==> src/rtl/spi_slave_serial.sv <==
// rtl/spi_slave_serial.sv - serial SPI slave, all CPOL/CPHA modes, pins oversampled in i_clk domain
//
// Ports:
//   i_clk, i_rst          system clock; synchronous active-low reset
//   i_sclk, i_cs, i_mosi  asynchronous SPI pins from the master (CS active-high)
//   o_miso, o_miso_oe     slave data out and pad output enable
//   i_mode                {CPOL,CPHA}, latched when a frame starts
//   i_tx_data/i_tx_valid/o_tx_ready   one-word TX holding register handshake
//   o_rx_data/o_rx_valid  last received word, 1-cycle valid pulse (no backpressure)
//   o_tx_underrun         1-cycle pulse when TX_IDLE is loaded because the holding register was empty
//   o_busy                frame in progress (SHIFT state)
module spi_slave_serial #(
    parameter int                 NB_BITS   = 8,
    parameter bit                 LSB_FIRST = 1'b0,
    parameter logic [NB_BITS-1:0] TX_IDLE   = {NB_BITS{1'b1}}
) (
    input  logic               i_clk,
    input  logic               i_rst,
    input  logic               i_sclk,
    input  logic               i_cs,
    input  logic               i_mosi,
    output logic               o_miso,
    output logic               o_miso_oe,
    input  logic [1:0]         i_mode,
    input  logic [NB_BITS-1:0] i_tx_data,
    input  logic               i_tx_valid,
    output logic               o_tx_ready,
    output logic [NB_BITS-1:0] o_rx_data,
    output logic               o_rx_valid,
    output logic               o_tx_underrun,
    output logic               o_busy
);

    localparam int CW = $clog2(NB_BITS);
    localparam logic [CW-1:0] LAST_BIT = CW'(NB_BITS - 1);

    typedef enum logic [1:0] {ST_IDLE, ST_LOAD, ST_SHIFT} state_t;

    state_t state, state_n;

    // Pin synchronizers are left out of reset so a reset with CS held high
    // does not look like a fresh CS rising edge afterwards.
    logic [1:0] sclk_sync, cs_sync, mosi_sync;
    logic       sclk_d, cs_d;

    logic               cpol, cpha;
    logic [NB_BITS-1:0] hold_data, shift_reg, rx_shift, rx_next, shifted;
    logic               hold_valid;
    logic [CW-1:0]      bit_cnt;
    logic               first_skip;   // CPHA=1: next shift edge only exposes the freshly loaded bit
    logic               reload_pend;  // CPHA=0: word done, reload on the coming shift edge

    logic sclk_s, cs_s, mosi_s, sclk_rise, sclk_fall, cs_rise;
    logic leading, trailing, sample_act, shift_act, reload, tx_capture;

    always_ff @(posedge i_clk) begin
        sclk_sync <= {sclk_sync[0], i_sclk};
        cs_sync   <= {cs_sync[0], i_cs};
        mosi_sync <= {mosi_sync[0], i_mosi};
        sclk_d    <= sclk_sync[1];
        cs_d      <= cs_sync[1];
    end

    assign sclk_s    = sclk_sync[1];
    assign cs_s      = cs_sync[1];
    assign mosi_s    = mosi_sync[1];
    assign sclk_rise = sclk_s & ~sclk_d;
    assign sclk_fall = ~sclk_s & sclk_d;
    assign cs_rise   = cs_s & ~cs_d;
    assign leading   = cpol ? sclk_fall : sclk_rise;
    assign trailing  = cpol ? sclk_rise : sclk_fall;

    assign tx_capture = i_tx_valid & ~hold_valid;
    assign o_tx_ready = ~hold_valid;

    assign rx_next = LSB_FIRST ? {mosi_s, rx_shift[NB_BITS-1:1]}
                               : {rx_shift[NB_BITS-2:0], mosi_s};
    assign shifted = LSB_FIRST ? {1'b0, shift_reg[NB_BITS-1:1]}
                               : {shift_reg[NB_BITS-2:0], 1'b0};

    always_comb begin
        state_n    = state;
        sample_act = 1'b0;
        shift_act  = 1'b0;
        reload     = 1'b0;
        o_miso     = 1'b0;
        o_miso_oe  = 1'b0;
        o_busy     = 1'b0;
        case (state)
            ST_IDLE: begin
                if (cs_rise) state_n = ST_LOAD;
            end
            ST_LOAD: begin
                reload  = 1'b1;
                state_n = cs_s ? ST_SHIFT : ST_IDLE;
            end
            ST_SHIFT: begin
                o_busy     = 1'b1;
                o_miso_oe  = 1'b1;
                o_miso     = LSB_FIRST ? shift_reg[0] : shift_reg[NB_BITS-1];
                sample_act = cs_s & (cpha ? trailing : leading);
                shift_act  = cs_s & (cpha ? leading : trailing);
                reload     = cpha ? (sample_act && bit_cnt == LAST_BIT)
                                  : (shift_act && reload_pend);
                if (!cs_s) state_n = ST_IDLE;
            end
            default: state_n = ST_IDLE;
        endcase
    end

    always_ff @(posedge i_clk) begin
        if (!i_rst) begin
            state         <= ST_IDLE;
            cpol          <= 1'b0;
            cpha          <= 1'b0;
            hold_data     <= '0;
            hold_valid    <= 1'b0;
            shift_reg     <= '0;
            rx_shift      <= '0;
            bit_cnt       <= '0;
            first_skip    <= 1'b0;
            reload_pend   <= 1'b0;
            o_rx_data     <= '0;
            o_rx_valid    <= 1'b0;
            o_tx_underrun <= 1'b0;
        end else begin
            state         <= state_n;
            o_rx_valid    <= 1'b0;
            o_tx_underrun <= 1'b0;

            if (tx_capture) begin
                hold_data  <= i_tx_data;
                hold_valid <= 1'b1;
            end else if (reload) begin
                hold_valid <= 1'b0;
            end

            if (reload) begin
                shift_reg     <= hold_valid ? hold_data : TX_IDLE;
                o_tx_underrun <= ~hold_valid;
                first_skip    <= cpha;
                reload_pend   <= 1'b0;
            end else if (shift_act) begin
                if (first_skip) first_skip <= 1'b0;
                else            shift_reg  <= shifted;
            end

            case (state)
                ST_IDLE: begin
                    bit_cnt     <= '0;
                    reload_pend <= 1'b0;
                    if (cs_rise) {cpol, cpha} <= i_mode;
                end
                ST_LOAD: begin
                    bit_cnt  <= '0;
                    rx_shift <= '0;
                end
                ST_SHIFT: begin
                    if (sample_act) begin
                        rx_shift <= rx_next;
                        if (bit_cnt == LAST_BIT) begin
                            bit_cnt    <= '0;
                            o_rx_data  <= rx_next;
                            o_rx_valid <= 1'b1;
                            if (!cpha) reload_pend <= 1'b1;
                        end else begin
                            bit_cnt <= bit_cnt + 1'b1;
                        end
                    end
                end
                default: ;
            endcase
        end
    end

endmodule
==> config.mk <==
export PLATFORM = ihp-sg13g2
export DESIGN_NAME = spi_slave_serial
export DESIGN_NICKNAME = d
export VERILOG_FILES = /design/src/rtl/spi_slave_serial.sv
export SDC_FILE = /design/constraint.sdc
export NUM_CORES = 1
export LEC_CHECK = 0
export ABC_AREA = 1
export BUFFER_PORTS_ARGS = -buffer_cell sg13g2_buf_2
export CAP_MARGIN = 10
export CORE_UTILIZATION = 27
export CTS_CLUSTER_DIAMETER = 60
export DETAILED_ROUTE_END_ITERATION = 7
export PLACE_DENSITY = 0.45
export SYNTH_ARGS = -nofsm -noshare
export SYNTH_HDL_FRONTEND = slang
export SYNTH_SLANG_ARGS = --single-unit
==> constraint.sdc <==
create_clock -name i_clk -period 1.9 [get_ports i_clk]
set_input_delay 0.38 -clock i_clk [delete_from_list [all_inputs] [get_ports i_clk]]
set_output_delay 0.38 -clock i_clk [all_outputs]
set_load 0.02 [all_outputs]
==> results of run 1 <==
[how the worst max path moves through the flow]
| stage | endpoint | slack [ns] | startpoint | cells past startpoint |
|---|---|---|---|---|
| after floorplan | shift_reg[4]$_SDFFE_PN0P_ | 0.71 | state[1]$_SDFFE_PN0P_ | 12 |
| after global placement | shift_reg[3]$_SDFFE_PN0P_ | 0.63 | state[1]$_SDFFE_PN0P_ | 12 |
| after detailed placement | shift_reg[3]$_SDFFE_PN0P_ | 0.60 | state[1]$_SDFFE_PN0P_ | 12 |
| after CTS | shift_reg[3]$_SDFFE_PN0P_ | 0.58 | state[1]$_SDFFE_PN0P_ | 12 |
| after global routing | shift_reg[1]$_SDFFE_PN0P_ | 0.45 | state[1]$_SDFFE_PN0P_ | 12 |
| final | shift_reg[1]$_SDFFE_PN0P_ | 0.58 | state[1]$_SDFFE_PN0P_ | 12 |
[cell usage after synthesis]
cell,count
sg13g2_a21oi_1,31
sg13g2_a21oi_2,1
sg13g2_a22oi_1,1
sg13g2_buf_1,4
sg13g2_buf_2,1
sg13g2_buf_4,1
sg13g2_buf_8,2
sg13g2_dfrbpq_1,51
sg13g2_inv_1,36
sg13g2_inv_4,2
sg13g2_nand2_1,51
sg13g2_nand2_2,9
sg13g2_nand2b_1,3
sg13g2_nand3_1,6
sg13g2_nand4_1,1
sg13g2_nor2_1,14
sg13g2_nor2_2,9
sg13g2_nor2b_1,3
sg13g2_nor2b_2,2
sg13g2_nor3_1,3
sg13g2_o21ai_1,30
sg13g2_tiehi,1
[layer usage]
layer   vias to the layer above  part of all wire [%]
Metal5                        -                     0
Metal4                        0                  0.40
Metal3                        6                    41
Metal2                      687                    59
Metal1                     1015                     -
[placed cells by master (no fill, tap or decap), types with 14 or more instances in the layout]
master           count
sg13g2_buf_1        14
sg13g2_tiehi        51
sg13g2_nand2_1      51
sg13g2_inv_1        41
sg13g2_dfrbpq_1     51
sg13g2_o21ai_1      30
sg13g2_buf_2        29
sg13g2_nor2_1       14
sg13g2_a21oi_1      31
[power by group]
part           total (W)  internal, W  switching [W]
clock network   0.000422     0.000183       0.000238
registers        0.00150      0.00148      0.0000135
logic           0.000111    0.0000373      0.0000732
total            0.00203      0.00170       0.000325
[area by class of cell]
type                       count  area (µm²)  share of cell area (%)
clock buffer                   9         131                    2.60
timing repair buffer          43         365                    7.25
multi-input combinational    164        1420                    28.2
sequential                    51        2500                    49.7
clock inverter                 5        27.2                   0.541
tie                           51         370                    7.36
inverter                      38         218                    4.33
[cell families (layout without fill, tap and decap cells)]
group,count (synthesis),count (layout),share of synthesized area [%]
buffers and inverters,46,95,7.49
AO/OA/AOI/OAI,63,63,13.6
flip-flops,51,51,58.9
AND/OR/NAND/NOR,101,101,19.8
other,1,51,0.171
[stage by stage]
step                area, µm²  total power (W)
global route             5030          0.00212
CTS                      5030          0.00206
detailed placement       4870          0.00163
finish                   5030          0.00203
floorplan                4600          0.00160
global placement         4870          0.00163
[worst reg2reg max path, delay by kind of cell, from the launching register on]
kind | cells | stage delay, ns
DFF | 1 | 0.23
AOI/OAI and AO/OA | 1 | 0.07
buffers and inverters | 2 | 0.20
and+or+nand+nor | 9 | 0.68
==> Implementation_results.wiki, run 1 <==
{| class="wikitable"
! Metric !! Value
|-
| CP required || 2.02 ns
|-
| Final nets || 374
|-
| Global routing Metal4 resource utilization || 0%
|-
| Number of buffers inserted by post-CTS setup repair || 0
|-
| Max Clk Rate || 759 MHz
|-
| Final core utilization || 33.3%
|-
| Total vias in the final route || 1708
|-
| Count of cell types in the netlist || 22
|-
| Tapcell count || 0
|-
| Launch instance of the worst register-to-register path || state[1]$_SDFFE_PN0P_
|-
| Hold Vio Cnt, Final || 0
|-
| Antenna diode count || 0
|-
| Placement Setup Slack || 0.600 ns
|-
| Count of TritonRoute iterations in the first routing pass || 4
|-
| DIE AREA || 25700 µm²
|-
| Result of the run || complete, no violations
|-
| Max-cap violations || 0
|-
| Number of instances in the placed design || 347
|-
| R2R cell count || 12
|-
| Top cell type by total area after synthesis || sg13g2_dfrbpq_1
|-
| DRC violation total after the first TritonRoute iteration || 59
|-
| Number of CTS-inserted buffers || 9
|-
| Clock Root Buffer || sg13g2_buf_4
|-
| Initial core utilization || 28.1%
|-
| Kind of cell with the highest combined delay on the critical path || simple AND/OR/NAND/NOR gates
|-
| Post-layout min period || 1.32 ns
|-
| Area grow syn2layout || 18.5%
|-
| Fraction of synthesized cell area taken by the top area cell type || 58.9%
|-
| Site row count || 32
|-
| Main area contributors after synthesis || sg13g2_dfrbpq_1 59%, sg13g2_nand2_1 8.7%, sg13g2_a21oi_1 6.6%
|-
| Setup Crit Path Kind || flop to flop
|-
| Flop-to-flop setup slack || 0.58 ns
|-
| Final worst path period share || 69.3%
|-
| Residual antenna-violating net count after detailed routing || 0
|-
| Number of endpoints failing setup at the final stage || 0
|-
| DR WL Metal4 || 27 µm
|-
| Total overflow reported by the global router || 0
|-
| Hold path startpoint || cs_sync[0]$_DFF_P_
|-
| Worst reg2reg path endpoint || shift_reg[1]$_SDFFE_PN0P_
|-
| Clock sink total || 51
|-
| Number of global-route vias before repair || 1828
|-
| Post-CTS Hold Buffers || 0
|-
| Metal2 track demand over resource in global routing || 9.98%
|-
| Synth Register Bits || 51
|-
| HP Class || flop to flop
|-
| Final Instance Count excl. Fillers || 361
|-
| Depth of the CTS H-tree || 3
|-
| Half-perimeter wire length after detailed placement || 5190 µm
|-
| Core Area || 15100 µm²
|-
| Clock tree from TritonCTS || done
|-
| Total of fill cells in the finished design || 1031
|-
| Endpoint with the worst hold slack || cs_sync[1]$_DFF_P_
|-
| Buffers on Ports || 29
|-
| RSZ-0062 raised after global routing || no
|-
| Ports placed on the boundary || 30
|-
| Crit-path max FO || 7
|-
| Launching element type of the critical path || flop
|-
| IR Drop Worst-Case VDD || 4.53 mV
|-
| Fraction of final layout cells with drive strength greater than 1 || 16.9%
|-
| Overall Global Routing Usage || 3.88%
|-
| Slew Viols, Final || 0
|-
| Initial antenna violation count || 0
|-
| Data arrival time of the critical path || 1.44 ns
|-
| Number of DRC violations after detailed routing || 0
|-
| Worst slew margin relative to its limit || 88.4%
|-
| Resize count post-CTS || 0
|-
| Seq/Total Area, Yosys || 58.9%
|-
| Post-Syn Area per Cell || 16.2 µm²
|-
| PD cells || 404 nW/µm²
|-
| Cells along the critical path || inv_4 -> nor2_2 -> nand2_2 -> nor2_2 -> nor2b_2 -> nor2b_2 -> o21ai_1 -> nand2_2 -> buf_1 -> nand2_1 -> nand2_1 -> nor2_1
|-
| Clock latency of the later-clocked register in the worst-skew pair || 0.24 ns
|-
| Metal3 global-route usage || 6.00%
|-
| Most Used Layer, Global Route || Metal2
|-
| Crit. End Element || flop
|-
| Largest net degree at the start of global routing || 9
|-
| Sum of negative setup slack || 0 ns
|-
| First-pass GRT wire length || 11000 µm
|-
| Vertical extent of the die || 160 µm
|-
| Number of warnings reported in the yosys synthesis log || 1
|-
| Mean routed wirelength per cell || 18.5 µm
|-
| Slowest cell on the critical path || sg13g2_dfrbpq_1
|-
| Routed length on Metal3 || 2740 µm
|-
| Total routed wire length on the Metal2 layer || 3920 µm
|-
| Post-synthesis instance area || 4240 µm²
|-
| Routed via count divided by cell count || 4.73
|-
| Post-Synthesis Cells || 262
|-
| Static power due to leakage || 636 nW
|-
| Peak per-stage delay on the critical path || 0.23 ns
|-
| Cells on Worst Hold Path || 0
|-
| Number of max-fanout violations in the final report || 0
|-
| Number of buffer and inverter stages on the critical path || 2
|-
| Final Worst Setup Slack || 0.582 ns
|-
| Slew at the pin with the worst max-slew slack || 0.290 ns
|-
| Horizontal extent of the die || 160 µm
|-
| Hold_ws || 0.197 ns
|-
| Maximum root-to-sink buffer count || 2
|-
| Aggregate routed wire length || 6690 µm
|-
| Worst clock skew || 0.00502 ns
|-
| Final weighted congestion of routability-driven global placement || 0.457
|-
| Clock-pin slew on the worst setup and hold paths || 0.05 ns
|}
Note: power is estimated with default switching activity, not from simulation.
==> run 2, diff against run 1 <==
Settings changed: PLACE_DENSITY 0.45 to 0.46.
Clock period 1.9 ns to 1.1 ns, I/O delays scaled along.
==> run 2 against run 1 <==
  * The flow now finishes with violations (setup timing)
  * Combinational power is 130% higher
  * Sequential share of layout area is 5.9 points lower
  * Maximum frequency is 13% higher
  * Sequential power is 73% higher
  * Non-clock buffer count is 46 higher
  * Cell count is 13% higher
  * Clock power is 80% higher
  * Routed wire length is 9.0% higher
  * Global-route usage is 0.21 points higher
  * Total power is 77% higher
  * Critical path type unchanged
  * Critical endpoint unchanged
  * Largest cell class unchanged
  * Largest power group unchanged
  * Highest routed layer unchanged
==> Implementation_results.wiki, run 2 (synthesis results as in run 1) <==
{| class="wikitable"
! Metric !! Value
|-
| Crit-path max FO || 4 (-3)
|-
| Clock sink total || 51 (unchanged)
|-
| Initial antenna violation count || 0 (unchanged)
|-
| Number of instances in the placed design || 376 (+8.4%)
|-
| Count of TritonRoute iterations in the first routing pass || 4 (unchanged)
|-
| Number of DRC violations after detailed routing || 0 (unchanged)
|-
| Initial core utilization || 28.1% (unchanged)
|-
| Fraction of power spent switching nets || 16.5% (+0.51 points)
|-
| Failing checks || setup timing
|-
| IR Drop Worst-Case VDD || 17.9 mV (+300%)
|-
| Buffers on Ports || 29 (unchanged)
|-
| Number of max-fanout violations in the final report || 0 (unchanged)
|-
| HP Class || primary input to flop
|-
| Residual antenna-violating net count after detailed routing || 0 (unchanged)
|-
| Static power due to leakage || 606 nW (-4.7%)
|-
| Ports placed on the boundary || 30 (unchanged)
|-
| Worst clock skew || 0.00655 ns (+0.00154 ns)
|-
| Hold_ws || 0.0670 ns (-0.130 ns)
|-
| Number of global-route vias before repair || 1991 (+8.9%)
|-
| Clock latency of the later-clocked register in the worst-skew pair || 0.24 ns (about the same)
|-
| Cells along the critical path || inv_4 -> nor2_2 -> nand2_2 -> nor2_2 -> nor2b_2 -> nor2b_2 -> buf_1 -> nand3_1 -> nand2_2 -> buf_2 -> nand2_1 -> nand2_1 -> nor2_1
|-
| Clock-pin slew on the worst setup and hold paths || 0.05 ns (about the same)
|-
| Fraction of final layout cells with drive strength greater than 1 || 31.1% (+14 points)
|-
| Launch instance of the worst register-to-register path || state[1]$_SDFFE_PN0P_
|-
| Post-layout min period || 1.17 ns (-0.148 ns)
|-
| Overall Global Routing Usage || 4.09% (+0.21 points)
|-
| Max Clk Rate || 855 MHz (+13%)
|-
| Area grow syn2layout || 34.9%
|-
| Number of endpoints failing setup at the final stage || 21 (+21)
|-
| Slew Viols, Final || 0 (unchanged)
|-
| Mean routed wirelength per cell || 17.8 µm (-3.8%)
|-
| Clock Root Buffer || sg13g2_buf_4
|-
| Total vias in the final route || 1929 (+13%)
|-
| Hold Vio Cnt, Final || 0 (unchanged)
|-
| Site row count || 32 (unchanged)
|-
| Sum of negative setup slack || -0.728 ns (-0.728 ns)
|-
| Final Total Pwr || 0.00360 W (+77%)
|-
| Total routed wire length on the Metal2 layer || 4090 µm (+4.3%)
|-
| Vertical extent of the die || 160 µm (unchanged)
|-
| Fraction of power consumed by the clock network || 21.0% (+0.2 points)
|-
| Final nets || 420 (+12%)
|-
| Result of the run || complete, but fails checks
|-
| First-pass GRT wire length || 11800 µm (+7.4%)
|-
| Depth of the CTS H-tree || 3 (unchanged)
|-
| Kind of cell with the highest combined delay on the critical path || simple AND/OR/NAND/NOR gates
|-
| Crit. End Element || flop
|-
| Final core utilization || 37.9% (+4.6 points)
|-
| RSZ-0062 raised after global routing || yes
|-
| Final Instance Count excl. Fillers || 409 (+13%)
|-
| Final Worst Setup Slack || -0.0691 ns (-0.652 ns)
|-
| Portion of total power attributed to combinational logic || 7.0% (+1.6 points)
|-
| Flop-to-flop setup slack || -0.07 ns (-0.65 ns)
|-
| Largest net degree at the start of global routing || 9 (unchanged)
|-
| Routed length on Metal3 || 3070 µm (+12%)
|-
| CP required || 1.22 ns (-0.80 ns)
|-
| Max-cap violations || 0 (unchanged)
|-
| Maximum root-to-sink buffer count || 2 (unchanged)
|-
| Horizontal extent of the die || 160 µm (unchanged)
|-
| DRC violation total after the first TritonRoute iteration || 124 (+110%)
|-
| Clock tree from TritonCTS || done
|-
| Internal power summed over all cells || 0.00301 W (+76%)
|-
| Total overflow reported by the global router || 0 (unchanged)
|-
| Switching Power || 0.000595 W (+83%)
|-
| Final weighted congestion of routability-driven global placement || 0.462 (+1.1%)
|-
| Peak per-stage delay on the critical path || 0.21 ns (-0.02 ns)
|-
| Antenna diode count || 0 (unchanged)
|-
| Data arrival time of the critical path || 1.29 ns (-0.15 ns)
|-
| Tapcell count || 0 (unchanged)
|-
| PD cells || 630 nW/µm² (+56%)
|-
| Hold path startpoint || i_mosi
|-
| Aggregate routed wire length || 7290 µm (+9.0%)
|-
| Launching element type of the critical path || flop
|-
| DIE AREA || 25700 µm² (unchanged)
|-
| Slew at the pin with the worst max-slew slack || 0.214 ns (-0.0763 ns)
|-
| Setup Crit Path Kind || flop to flop
|-
| Total of fill cells in the finished design || 1000 (-3.0%)
|-
| Sequential fraction of design power || 71.9% (-1.9 points)
|-
| Critical Path Source || state[1]$_SDFFE_PN0P_
|-
| Worst slew margin relative to its limit || 91.5% (+3.0 points)
|-
| Core Area || 15100 µm² (unchanged)
|-
| Number of CTS-inserted buffers || 9 (unchanged)
|-
| Routed via count divided by cell count || 4.72 (-0.32%)
|-
| Commonest non-fill, non-tap cells in the layout || 51 x sg13g2_tiehi, 46 x sg13g2_dfrbpq_1, 45 x sg13g2_buf_1
|-
| Leading cell type in the layout, fill and taps excluded || sg13g2_tiehi
|-
| DR WL Metal4 || 132 µm (+390%)
|-
| Slowest cell on the critical path || sg13g2_dfrbpq_2
|-
| Number of buffer and inverter stages on the critical path || 3 (+1)
|-
| Half-perimeter wire length after detailed placement || 5490 µm (+5.8%)
|-
| Final worst path period share || 106% (+37 points)
|}
==> run 2: power groups by stage <==
stage / logic, W / clock network, W / registers (W)
after floorplan: 0.000141 / 0 / 0.00262
after global placement: 0.000219 / 0 / 0.00262
after detailed placement: 0.000220 / 0 / 0.00262
after CTS: 0.000227 / 0.000806 / 0.00259
after global routing: 0.000288 / 0.000871 / 0.00259
final: 0.000253 / 0.000758 / 0.00259
==> run 2: worst register-to-register path, delay by kind of cell, from the launching register on <==
family / cells / stage delay (ns)
DFF: 1 / 0.21
and+or+nand+nor: 10 / 0.66
buffers and inverters: 3 / 0.21
==> run 2: path summary, 6_finish.rpt <==
path                                                   to  cells after the start
worst max-delay path            shift_reg[1]$_SDFFE_PN0P_                     13
worst min-delay path                 mosi_sync[0]$_DFF_P_                      1
worst max register to register  shift_reg[1]$_SDFFE_PN0P_                     13
worst min register to register       sclk_sync[1]$_DFF_P_                      0
==> run 2: what timing repair did <==
item                                    CTS  global route
pin swaps                                 0            11
hold buffers                              0             0
gates resized for setup                  10            51
endpoints found under the setup margin   28            32
setup buffers                             6            15
==> run 2: final cells by class <==
| cell class | instances | area (µm²) | share of cell area [%] |
|---|---|---|---|
| multi-input combinational | 164 | 1590 | 27.7 |
| clock buffer | 11 | 145 | 2.54 |
| timing repair buffer | 89 | 860 | 15.0 |
| tie | 51 | 370 | 6.47 |
| sequential | 51 | 2510 | 43.8 |
| clock inverter | 5 | 27.2 | 0.476 |
| inverter | 38 | 225 | 3.93 |
==> run 2: per-stage QoR <==
stage	instance area (µm²)	setup slack, ns
floorplan	4610	-0.0762
global placement	5150	-0.0452
detailed placement	5150	-0.0594
CTS	5400	-0.0724
global route	5720	-0.218
finish	5720	-0.0691
==> run 2: per-layer routing <==
layer,vias up,GRT usage (%),share of wire [%]
Metal5,-,0,0
Metal4,0,0.123,1.8
Metal3,23,6.30,42
Metal2,796,10.5,56
Metal1,1110,-,-
==> run 3, diff against run 2 <==
Settings changed: CORE_ASPECT_RATIO from default to 0.6.
==> run 3 against run 2 <==
  * The run still ends with setup timing unresolved
  * Die area is 1.1% higher
  * Critical path depth is 1 lower
  * Final area is 0.16% higher
  * First-iteration DRC count is 43% lower
  * Sequential power hardly changed
  * Routed wire length is 0.27% higher
  * Utilization is 0.30 points lower
  * Register-to-register slack better by 0.02 ns
  * Global-route usage is 0.099 points lower
  * Clock skew is 0.0031 ns lower
  * Total power is 9.2% higher
  * Hold slack better by 0.061 ns
  * Critical endpoint is now shift_reg[2]$_SDFFE_PN0P_
  * Largest power group unchanged
  * Highest routed layer unchanged
==> Implementation_results.wiki, run 3 (synthesis results as in run 1) <==
{| class="wikitable"
! Metric !! Value
|-
| Vertical extent of the die || 132 µm (-18%)
|-
| Data arrival time of the critical path || 1.21 ns (-0.08 ns)
|-
| Total of fill cells in the finished design || 1009 (+0.90%)
|-
| Final core utilization || 37.6% (-0.30 points)
|-
| Antenna diode count || 0 (unchanged)
|-
| Clock Root Buffer || sg13g2_buf_8
|-
| Fraction of power spent switching nets || 16.4% (-0.14 points)
|-
| CP required || 1.16 ns (-0.06 ns)
|-
| PD cells || 687 nW/µm² (+9.1%)
|-
| Clock tree from TritonCTS || done
|-
| Result of the run || complete, but fails checks
|-
| Number of endpoints failing setup at the final stage || 14 (-33%)
|-
| Slew Viols, Final || 0 (unchanged)
|-
| Fraction of final layout cells with drive strength greater than 1 || 33.3% (+2.3 points)
|-
| Max Clk Rate || 868 MHz (+1.5%)
|-
| Commonest non-fill, non-tap cells in the layout || 51 x sg13g2_tiehi, 47 x sg13g2_dfrbpq_1, 37 x sg13g2_nand2_2
|-
| Hold_ws || 0.128 ns (+0.0605 ns)
|-
| Routed via count divided by cell count || 4.73 (+0.29%)
|-
| Endpoint with the worst hold slack || sclk_sync[0]$_DFF_P_
|-
| Horizontal extent of the die || 197 µm (+23%)
|-
| Portion of total power attributed to combinational logic || 6.2% (-0.8 points)
|-
| Most used cell along the critical path || sg13g2_nand2_2
|-
| Max-cap violations || 0 (unchanged)
|-
| Site row count || 25 (-22%)
|-
| Clock-pin slew on the worst setup and hold paths || 0.03 ns (-0.02 ns)
|-
| Peak per-stage delay on the critical path || 0.19 ns (-0.02 ns)
|-
| Switching Power || 0.000645 W (+8.3%)
|-
| DIE AREA || 26000 µm² (+1.1%)
|-
| Slew at the pin with the worst max-slew slack || 0.241 ns (+0.0270 ns)
|-
| Cells along the critical path || inv_4 -> nor2_2 -> nand2_2 -> nor2_2 -> nor2b_2 -> nor2b_2 -> o21ai_1 -> nand2_2 -> buf_8 -> nand2_2 -> nand2_2 -> nor2_2
|-
| Hold Vio Cnt, Final || 0 (unchanged)
|-
| Maximum root-to-sink buffer count || 2 (unchanged)
|-
| Final Worst Setup Slack || -0.0516 ns (+0.0176 ns)
|-
| Sum of negative setup slack || -0.383 ns (+0.346 ns)
|-
| Final nets || 406 (-3.3%)
|-
| Internal power summed over all cells || 0.00329 W (+9.4%)
|-
| Routed length on Metal3 || 3400 µm (+11%)
|-
| Worst reg2reg path endpoint || shift_reg[2]$_SDFFE_PN0P_
|-
| Total routed wire length on the Metal2 layer || 3900 µm (-4.5%)
|-
| DRC violation total after the first TritonRoute iteration || 71 (-43%)
|-
| DR WL Metal4 || 8 µm (-94%)
|-
| R2R cell count || 12 (-1)
|-
| Crit. End Element || flop
|-
| Total area of multi-input combinational cells || 1610 µm² (+1.3%)
|-
| Overall Global Routing Usage || 3.99% (-0.099 points)
|-
| Failing checks || setup timing
|-
| Launching element type of the critical path || flop
|-
| HP Class || primary input to flop
|-
| Number of CTS-inserted buffers || 9 (unchanged)
|-
| Number of global-route vias before repair || 2005 (+0.70%)
|-
| Ports placed on the boundary || 30 (unchanged)
|-
| Mean routed wirelength per cell || 18.6 µm (+4.4%)
|-
| Largest net degree at the start of global routing || 9 (unchanged)
|-
| Flop-to-flop setup slack || -0.05 ns (+0.02 ns)
|-
| Area grow syn2layout || 35.1%
|-
| Setup Crit Path Kind || flop to flop
|-
| Buffers on Ports || 29 (unchanged)
|-
| Total overflow reported by the global router || 0 (unchanged)
|-
| Aggregate routed wire length || 7310 µm (+0.27%)
|-
| Hold path startpoint || i_sclk
|-
| Clock latency of the later-clocked register in the worst-skew pair || 0.18 ns (-0.06 ns)
|-
| Critical Path Source || state[1]$_SDFFE_PN0P_
|-
| Sequential fraction of design power || 66.1% (-5.8 points)
|-
| Tapcell count || 0 (unchanged)
|-
| Worst slew margin relative to its limit || 90.4% (-1.1 points)
|-
| Slowest cell on the critical path || sg13g2_dfrbpq_2
|-
| Number of max-fanout violations in the final report || 0 (unchanged)
|-
| Half-perimeter wire length after detailed placement || 5660 µm (+3.0%)
|-
| Residual antenna-violating net count after detailed routing || 0 (unchanged)
|-
| Crit-path max FO || 8 (+4)
|-
| Total area of sequential cells || 2510 µm² (about the same)
|-
| Final worst path period share || 105% (-1.6 points)
|-
| Post-CTS Hold Buffers || 0 (unchanged)
|-
| First-pass GRT wire length || 11700 µm (-0.85%)
|-
| Clock sink total || 51 (unchanged)
|-
| Core Area || 15200 µm² (+0.96%)
|-
| Final weighted congestion of routability-driven global placement || 0.468 (+1.4%)
|-
| Static power due to leakage || 619 nW (+2.1%)
|-
| Leading cell type in the layout, fill and taps excluded || sg13g2_tiehi
|-
| Fraction of power consumed by the clock network || 27.7% (+6.7 points)
|-
| Initial antenna violation count || 0 (unchanged)
|-
| Number of DRC violations after detailed routing || 0 (unchanged)
|-
| Depth of the CTS H-tree || 3 (unchanged)
|-
| RSZ-0062 raised after global routing || yes
|-
| Post-layout min period || 1.15 ns (-0.0176 ns)
|-
| Initial core utilization || 27.8% (-0.27 points)
|-
| Launch instance of the worst register-to-register path || state[1]$_SDFFE_PN0P_
|-
| IR Drop Worst-Case VDD || 4.97 mV (-72%)
|-
| Count of TritonRoute iterations in the first routing pass || 4 (unchanged)
|-
| Cells on Worst Hold Path || 1 (unchanged)
|-
| Total vias in the final route || 1859 (-3.6%)
|-
| Worst clock skew || 0.00344 ns (-0.00312 ns)
|}
-- run 3: changes by cell type in the layout (fill, tap and decap cells not counted), moves of 3 or more --
cell,previous run,this run
sg13g2_buf_1,45,31
sg13g2_buf_8,9,17
sg13g2_buf_2,37,34
sg13g2_nor2_1,11,8
sg13g2_nand2_2,32,37
sg13g2_a21oi_1,21,24
sg13g2_buf_4,9,1
sg13g2_nor2_2,12,15
sg13g2_nand2_1,28,23
sg13g2_a21oi_2,11,8
-- run 3: critical path, delay by kind of cell (launching register included) --
family | cells | cell delay, ns
buffers and inverters | 2 | 0.14
AND/OR/NAND/NOR | 9 | 0.62
flip-flops | 1 | 0.19
AO/OA/AOI/OAI | 1 | 0.07
-- run 3: layout make-up --
cell class | count | share of cell area (%)
multi-input cells | 164 | 28.0
tie cells | 51 | 6.46
inverters | 38 | 3.96
clock buffers | 9 | 3.70
flip-flops and latches | 51 | 43.7
clock inverters | 5 | 0.475
repair buffers | 75 | 13.6
-- run 3: per-stage QoR --
step	std cells	setup WS [ns]	instance area, µm²	total power [W]
2_1_floorplan	312	-0.0762	4610	0.00276
3_3_place_gp	370	-0.0221	5110	0.00283
3_5_place_dp	370	-0.0660	5110	0.00283
4_1_cts	384	-0.0600	5370	0.00395
5_1_grt	393	-0.173	5730	0.00408
6_report	393	-0.0516	5730	0.00394
-- run 3: routing by layer --
metal	part of all wire [%]	global-route usage, %
Metal2	53	9.07
Metal3	46	7.10
Metal4	0.11	0
Metal5	0	0
-- run 3: worst max-delay path by stage --
stage	to	slack, ns
after CTS	shift_reg[3]$_SDFFE_PN0P_	-0.06
after global routing	shift_reg[3]$_SDFFE_PN0P_	-0.17
after detailed placement	shift_reg[6]$_SDFFE_PN0P_	-0.07
final	shift_reg[2]$_SDFFE_PN0P_	-0.05
after floorplan	shift_reg[4]$_SDFFE_PN0P_	-0.08
after global placement	shift_reg[6]$_SDFFE_PN0P_	-0.02
-- run 3: power groups by stage --
stage	Sequential (W)	Combinational, W	Clock [W]
after floorplan	0.00262	0.000141	0
after global placement	0.00262	0.000210	0
after detailed placement	0.00262	0.000210	0
after CTS	0.00260	0.000215	0.00114
after global routing	0.00261	0.000274	0.00120
final	0.00260	0.000242	0.00109
-- run 3: repair_timing --
item | in CTS | in global routing
setup buffers | 0 | 9
gates resized for setup | 7 | 61
endpoints found under the setup margin | 28 | 31
pin swaps | 1 | 21
